--- src/rtl/hamming_secded_stream_decoder.sv ---
`default_nettype none
// +--------------------------------------------------------------------------+
// | hamming_secded_stream_decoder                                            |
// | Two-stage SECDED Hamming decoder on a valid/ready stream, with per-word   |
// | status and saturating error counters.                                    |
// | Revision: 1.0                                                            |
// +--------------------------------------------------------------------------+
module hamming_secded_stream_decoder #(
  parameter int DATA_W = 11,
  parameter int R      = 4,
  parameter int CNT_W  = 16
) (
  input  logic                   clk,
  input  logic                   rst_n,
  input  logic                   in_valid,
  output logic                   in_ready,
  input  logic [DATA_W+R:0]      in_code,
  input  logic                   in_correct_en,
  output logic                   out_valid,
  input  logic                   out_ready,
  output logic [DATA_W-1:0]      out_data,
  output logic                   out_err_corr,
  output logic                   out_err_uncorr,
  output logic [R-1:0]           out_syndrome,
  input  logic                   cnt_clr,
  output logic [CNT_W-1:0]       corr_cnt,
  output logic [CNT_W-1:0]       uncorr_cnt
);

  localparam int CW = DATA_W + R + 1;
  localparam int HW = DATA_W + R;

  generate
    if ((2 ** R) < (HW + 1)) begin : g_check_r_small
      $error("hamming_secded_stream_decoder: 2**R must be >= DATA_W+R+1");
    end
    if ((2 ** (R - 1)) > HW) begin : g_check_r_large
      $error("hamming_secded_stream_decoder: R too large for DATA_W");
    end
  endgenerate

  // Position (1..HW) of the idx-th data bit: the idx-th non-power-of-2 position.
  function automatic int data_pos(input int idx);
    int cnt;
    int res;
    cnt = 0;
    res = 1;
    for (int p = 1; p <= HW; p++) begin
      if ((p & (p - 1)) != 0) begin
        if (cnt == idx) res = p;
        cnt = cnt + 1;
      end
    end
    return res;
  endfunction

  logic          adv;
  logic          s1_valid;
  logic [HW-1:0] s1_code;
  logic [R-1:0]  s1_syn;
  logic          s1_par;
  logic          s1_cen;

  logic [R-1:0]      syn_in;
  logic              par_in;
  logic              is_corr;
  logic              is_uncorr;
  logic [HW-1:0]     fixed;
  logic [DATA_W-1:0] fix_data;
  logic              out_hs;

  assign adv      = !out_valid || out_ready;
  assign in_ready = adv;
  assign out_hs   = out_valid && out_ready;

  always_comb begin
    syn_in = '0;
    for (int p = 1; p <= HW; p++) begin
      if (in_code[p-1]) syn_in = syn_in ^ R'(p);
    end
    par_in = ^in_code;
  end

  // Odd overall parity marks a single error; its syndrome names the bit, or 0 for the parity bit.
  always_comb begin
    is_corr   = 1'b0;
    is_uncorr = 1'b0;
    fixed     = s1_code;
    if (s1_par) begin
      if (int'(s1_syn) <= HW) is_corr = 1'b1;
      else                    is_uncorr = 1'b1;
    end else if (s1_syn != '0) begin
      is_uncorr = 1'b1;
    end
    for (int p = 1; p <= HW; p++) begin
      if (is_corr && s1_cen && (int'(s1_syn) == p)) fixed[p-1] = ~fixed[p-1];
    end
    for (int i = 0; i < DATA_W; i++) begin
      fix_data[i] = fixed[data_pos(i)-1];
    end
  end

  always_ff @(posedge clk) begin
    if (!rst_n) begin
      s1_valid       <= 1'b0;
      s1_code        <= '0;
      s1_syn         <= '0;
      s1_par         <= 1'b0;
      s1_cen         <= 1'b0;
      out_valid      <= 1'b0;
      out_data       <= '0;
      out_err_corr   <= 1'b0;
      out_err_uncorr <= 1'b0;
      out_syndrome   <= '0;
    end else if (adv) begin
      s1_valid  <= in_valid;
      if (in_valid) begin
        s1_code <= in_code[HW-1:0];
        s1_syn  <= syn_in;
        s1_par  <= par_in;
        s1_cen  <= in_correct_en;
      end
      out_valid <= s1_valid;
      if (s1_valid) begin
        out_data       <= fix_data;
        out_err_corr   <= is_corr;
        out_err_uncorr <= is_uncorr;
        out_syndrome   <= s1_syn;
      end
    end
  end

  always_ff @(posedge clk) begin
    if (!rst_n || cnt_clr) begin
      corr_cnt   <= '0;
      uncorr_cnt <= '0;
    end else if (out_hs) begin
      if (out_err_corr && (corr_cnt != '1))     corr_cnt   <= corr_cnt + CNT_W'(1);
      if (out_err_uncorr && (uncorr_cnt != '1)) uncorr_cnt <= uncorr_cnt + CNT_W'(1);
    end
  end

endmodule
`default_nettype wire

--- config.mk ---
export PLATFORM = ihp-sg13g2
export DESIGN_NAME = hamming_secded_stream_decoder
export DESIGN_NICKNAME = d
export VERILOG_FILES = /design/src/rtl/hamming_secded_stream_decoder.sv
export SDC_FILE = /design/constraint.sdc
export NUM_CORES = 1
export LEC_CHECK = 0
export ABC_CLOCK_PERIOD_IN_PS = 2960
export BUFFER_PORTS_ARGS = -buffer_cell sg13g2_buf_2
export CAP_MARGIN = 20
export CORE_MARGIN = 17
export CORE_UTILIZATION = 30
export CTS_CLUSTER_SIZE = 7
export DETAILED_ROUTE_END_ITERATION = 6
export GPL_TIMING_DRIVEN = 0
export PLACE_DENSITY_LB_ADDON = 0.1
export REMOVE_ABC_BUFFERS = 1
export SLEW_MARGIN = 5
export SYNTH_ARGS = -nofsm -noshare
export SYNTH_HDL_FRONTEND = slang
export SYNTH_SLANG_ARGS = --single-unit
--- constraint.sdc ---
create_clock -name clk -period 2.96 [get_ports clk]
set_input_delay 0.444 -clock clk [delete_from_list [all_inputs] [get_ports clk]]
set_output_delay 0.444 -clock clk [all_outputs]
set_load 0.03 [all_outputs]
==> results of run 1 <==
power by group through the flow:
stage / registers (µW) / logic, µW / clock network, µW
floorplan: 1310 / 91.0 / 0
global placement: 1310 / 141 / 0
detailed placement: 1310 / 155 / 0
CTS: 1300 / 156 / 1180
global route: 1300 / 173 / 1230
finish: 1300 / 153 / 1160
sequential cells by signal (all words and copies together) (netlist names), 4 cells and up:
register      count
uncorr_cnt       16
s1_code          11
out_data         11
corr_cnt         16
s1_syn            4
out_syndrome      4
tightest hold or removal path, cell delays in order, from the launching register on:
cell and delay, ns:
dfrbpq_1 0.17, nand2_1 0.04, a21oi_1 0.05
cells by family after synthesis:
| family | after synthesis | share of synthesized area |
|---|---|---|
| xor gates and xnor gates | 58 | 0.132 |
| and+or+nand+nor | 185 | 0.247 |
| DFF | 68 | 0.521 |
| muxes | 1 | 0.00284 |
| buffers and inverters | 26 | 0.0278 |
| other | 1 | 0.00113 |
| AOI/OAI and AO/OA | 48 | 0.0689 |
worst paths after layout:
check	slack, ns	depth (start not counted)	to	startpoint
max	1.45	9	s1_syn[1]$_SDFFE_PN0P_	out_valid$_SDFFE_PN0P_
min	0.30	2	out_syndrome[1]$_SDFFE_PN0P_	out_syndrome[1]$_SDFFE_PN0P_
max reg2reg	1.45	9	s1_syn[1]$_SDFFE_PN0P_	out_valid$_SDFFE_PN0P_
min reg2reg	0.30	2	out_syndrome[1]$_SDFFE_PN0P_	out_syndrome[1]$_SDFFE_PN0P_
metal layers:
metal | share of wire | global-route usage | wire [µm]
Metal2 | 0.56 | 0.138 | 6930
Metal3 | 0.43 | 0.0846 | 5350
Metal4 | 0.0083 | 0 | 103
Metal5 | 0 | 0 | 0
placed cells by master (no fill, tap or decap):
cell	count
and4_1	2
mux2_1	1
nand2b_1	4
and2_1	6
nor2_1	63
or3_1	1
inv_1	23
nor2b_1	5
or3_2	1
and3_2	1
nor4_2	2
tiehi	68
buf_2	72
a21o_2	1
nand4_1	7
buf_1	22
nor3_2	3
nand3_1	20
or2_1	2
xnor2_1	49
a21oi_1	43
and3_1	2
dfrbpq_1	68
buf_16	16
o21ai_1	4
xor2_1	9
nor3_1	19
nand2_1	44
buf_8	1
nor4_1	3
through the flow:
stage               power (µW)  utilization
finish                    2610        0.402
CTS                       2640        0.402
global route              2700        0.402
detailed placement        1460        0.363
floorplan                 1400            -
global placement          1450        0.355
final cells by class:
class	count	area [µm²]
Multi-Input combinational cell	292	2880
Inverter	11	59.9
Clock inverter	12	65.3
Sequential cell	68	3330
Clock buffer	17	749
Tie cell	68	494
Fill cell	1354	12500
Timing Repair Buffer	94	813
==> impl_metrics.tcl, run 1 <==
set metrics [dict create \
    num_rows 38 \
    ir_drop_mv 3.36 \
    violations "max-fanout violations" \
    yosysTopAreaCellShare 0.521 \
    cts_setup_buffers 0 \
    drive_above_1_share 0.173 \
    dpl_cell_area_mm2 0.00758 \
    antenna_found_initial 0 \
    nWellTaps 0 \
    slew_violations 0 \
    final_cell_area_mm2 0.00839 \
    ys.flop_type "dfrbpq_1" \
    drv_fanout 1 \
    end_kind "flop" \
    final_cells 562 \
    vias 2839 \
    grt_first_pass_wirelength_um 19900 \
    clk_pin_slew_ns 0.03 \
    p_seq_frac 0.498 \
    cts_tree "done" \
    synthTopCellsByArea "dfrbpq_1 (52%), xnor2_1 (11%), nor2_1 (7.1%), a21oi_1 (6.1%), nand2_1 (5.0%)" \
    finalSetupViolCount 0 \
    synth.most_common_cell "dfrbpq_1" \
    die_width_um 180 \
    path_max_fanout 8 \
    yosysTopAreaCell "dfrbpq_1" \
    wl_um 12400 \
    wl_per_cell_um 22.0 \
    slew_headroom 0.886 \
    dp_slack_ns 1.17 \
    postRouteAntennaNets 0 \
    post-route-drc-count 0 \
    dp_cells 533 \
    tns_ns 0 \
    place.port_buffers 72 \
    die_area_mm2 0.0324 \
    cpPeakStageDelay_ns 0.22 \
    crit_slowest_cell "buf_1" \
    place_hpwl_um 9770 \
    crit_required_ns 3.13 \
    pwr-share-comb 0.059 \
    place.gp.congestion 0.528 \
    grt_use_total 0.0542 \
    ys_ff_latch 68 \
    yosysWarnings 1 \
    clkPwrFrac 0.444 \
    cp.buffers_inverters 4 \
    setup_ws_ns 1.45 \
    hold_viol 0 \
    syn_to_final_growth_pct 31.2 \
    clk_latency_ns 0.29 \
    status "complete, but fails checks" \
    cts.htree.levels 4 \
    cp_top_family "buffers and inverters" \
    worstSetupStartpointType "flop" \
    initial_core_util 0.306 \
    hold_class "reg2reg" \
    grt_pass1_vias 3065 \
    cts_root_buffer "buf_8" \
    grt-ovfl-total 0 \
    fin_nets 574 \
    io_pins 73 \
    finalClockSkew_ns 0.00327 \
    drt_iter0_drc 80 \
    p_int_uw 2160 \
    ys_seq_area_frac 0.521 \
    switching_share 0.171 \
    maxCapViolations 0 \
    fmax_mhz 663 \
    p_leak_uw 0.813 \
    crit_type "reg2reg" \
    core_area_mm2 0.0209 \
    postCtsHoldBufs 0 \
    cpMostUsedCell "buf_1" \
    antenna_cells 0 \
    pwr_density_cell_mw_per_mm2 311 \
    synthesis.instances 387 \
    clockBufferDepth 2 \
    fin_crit_sh 0.509 \
    rsz0062_at_grt "false" \
    die_h_um 180 \
    grt_max_degree 17 \
    whs_ns 0.298 \
    cts_buffers 17 \
    path_cells "nor2b_1 -> inv_1 -> buf_1 -> nand2_1 -> buf_1 -> buf_1 -> and2_1 -> a21oi_1 -> nor2_1" \
    cts.sinks 68 \
    syn-cell-area_mm2 0.00640 \
    ys_types 28 \
    synth.avg_cell_area_um2 16.5 \
    critPathArrivalTime_ns 1.68 \
    power.switching_uw 447 \
    period_needed_ns 1.51 \
    worstMarginPinSlew_ns 0.287 \
    drt_pass1_iterations 4 \
    vias_per_cell 5.05 \
    post_cts_resized 0 \
    synth.top_cells.by_count "dfrbpq_1 (68), nor2_1 (63), xnor2_1 (49)" \
]
(Power assumes the default switching activity.)
==> inputs of run 2 (changes only) <==
--- a/config.mk
+++ b/config.mk
@@ -5,7 +5,7 @@
 export SDC_FILE = /design/constraint.sdc
 export NUM_CORES = 1
 export LEC_CHECK = 0
-export ABC_CLOCK_PERIOD_IN_PS = 2960
+export ABC_CLOCK_PERIOD_IN_PS = 1300
 export BUFFER_PORTS_ARGS = -buffer_cell sg13g2_buf_2
 export CAP_MARGIN = 20
 export CORE_MARGIN = 17
==> constraint.sdc (replaced) <==
create_clock -name clk -period 1.3 [get_ports clk]
set_input_delay 0.195 -clock clk [delete_from_list [all_inputs] [get_ports clk]]
set_output_delay 0.195 -clock clk [all_outputs]
set_load 0.03 [all_outputs]
==> impl_metrics.tcl, run 2 (synthesis results as in run 1) <==
set metrics [dict create \
    antenna_found_initial 0 \
    cts_tree "done" \
    cp.buffers_inverters 1 \
    wl_um 12500 \
    final_cells 572 \
    slew_violations 0 \
    grt_pass1_vias 3088 \
    path_max_fanout 5 \
    hold_class "in2reg" \
    wl_metal2_um 7010 \
    cts_root_buffer "buf_8" \
    drt_iter0_drc 103 \
    vias_per_cell 5.03 \
    drv_fanout 1 \
    whs_ns 0.0828 \
    hold_viol 0 \
    die_width_um 180 \
    pwr-share-comb 0.060 \
    grt_use_total 0.0543 \
    core_area_mm2 0.0209 \
    dr_wl_metal3_um 5390 \
    finalClockSkew_ns 0.00323 \
    ir_drop_mv 7.27 \
    antenna_cells 0 \
    final_cell_area_mm2 0.00854 \
    cp_top_family "simple AND/OR/NAND/NOR gates" \
    initial_core_util 0.306 \
    violations "max-fanout violations" \
    layout_common_cells "buf_2 (76), tiehi (68), dfrbpq_1 (64)" \
    fin_crit_sh 0.932 \
    status "complete, but fails checks" \
    clk_latency_ns 0.29 \
    dpl_cell_area_mm2 0.00758 \
    tns_ns 0 \
    place.port_buffers 72 \
    drive_above_1_share 0.199 \
    clockBufferDepth 2 \
    final_common_cell "buf_2" \
    crit_slowest_cell "or3_2" \
    cpPeakStageDelay_ns 0.25 \
    place_hpwl_um 9770 \
    p_leak_uw 0.807 \
    die_h_um 180 \
    maxCapViolations 0 \
    slew_headroom 0.884 \
    nWellTaps 0 \
    die_area_mm2 0.0324 \
    postCtsHoldBufs 0 \
    postRouteAntennaNets 0 \
    crit_required_ns 1.46 \
    metal4_length_um 125 \
    finalSetupViolCount 0 \
    dp_cells 533 \
    wl_per_cell_um 21.9 \
    cts.htree.levels 4 \
    clk_pin_slew_ns 0.03 \
    end_kind "flop" \
    path_cells "nand4_1 -> or3_2 -> buf_1 -> nor2_1 -> and4_1 -> nor3_1" \
    p_int_uw 4920 \
    pwr_density_cell_mw_per_mm2 696 \
    place.gp.congestion 0.528 \
    vias 2879 \
    grt_first_pass_wirelength_um 20000 \
    reg_top3 "corr_cnt (16), uncorr_cnt (16)" \
    fin_nets 584 \
    worstMarginPinSlew_ns 0.290 \
    grt_max_degree 17 \
    switching_share 0.172 \
    io_pins 73 \
    period_needed_ns 1.21 \
    power.switching_uw 1020 \
    clkPwrFrac 0.443 \
    grt-ovfl-total 0 \
    worstSetupStartpointType "flop" \
    cts_buffers 17 \
    drt_pass1_iterations 4 \
    post-route-drc-count 0 \
    crit_type "reg2reg" \
    p_seq_frac 0.497 \
    syn_to_final_growth_pct 33.4 \
    critPathArrivalTime_ns 1.38 \
    num_rows 38 \
    cts.sinks 68 \
    fmax_mhz 826 \
]
-- run 2: worst register-to-register path: stages, from the launching register on --
cell and delay (ns):
dfrbpq_1 0.23, nand4_1 0.16, or3_2 0.25, buf_1 0.08, nor2_1 0.13, and4_1 0.19
nor3_1 0.04
-- run 2: power by group through the flow --
stage               registers [µW]  logic, µW  clock network (µW)
detailed placement            2980        353                   0
finish                        2960        354                2630
global route                  2960        399                2800
global placement              2990        321                   0
floorplan                     2990        207                   0
CTS                           2960        357                2700
-- run 2: final cells by class --
| class | count | area [µm²] |
|---|---|---|
| clock buffers | 17 | 749 |
| clock inverters | 12 | 65.3 |
| fillers | 1349 | 12400 |
| inverters | 11 | 59.9 |
| multi-input cells | 292 | 2920 |
| flip-flops and latches | 68 | 3340 |
| tie cells | 68 | 494 |
| repair buffers | 104 | 914 |
-- run 2: per-stage QoR --
stage	power [µW]	worst slack (ns)	utilization
after global placement	3310	-0.310	0.355
after floorplan	3200	-0.137	-
after detailed placement	3330	-0.238	0.363
after global routing	6160	-0.00477	0.409
after CTS	6010	0.00275	0.404
final	5950	0.0889	0.409
-- run 2: final timing paths --
path | from | end | slack (ns) | cells after the start
worst max-delay path | corr_cnt[1]$_SDFFE_PP0P_ | corr_cnt[11]$_SDFFE_PP0P_ | 0.09 | 6
worst min-delay path | rst_n | out_valid$_SDFFE_PN0P_ | 0.08 | 3
worst max register to register | corr_cnt[1]$_SDFFE_PP0P_ | corr_cnt[11]$_SDFFE_PP0P_ | 0.09 | 6
worst min register to register | out_syndrome[1]$_SDFFE_PN0P_ | out_syndrome[1]$_SDFFE_PN0P_ | 0.30 | 2
-- run 2: per-layer routing --
layer,part of all wire,track usage
Metal3,0.43,0.0848
Metal2,0.56,0.138
Metal5,0,0
Metal4,0.010,0.000826
-- run 2: timing repair --
| action | CTS | global route |
|---|---|---|
| pin swaps | 1 | 6 |
| gates resized for setup | 7 | 11 |
| setup buffers | 3 | 8 |
| setup endpoints to repair | 22 | 44 |
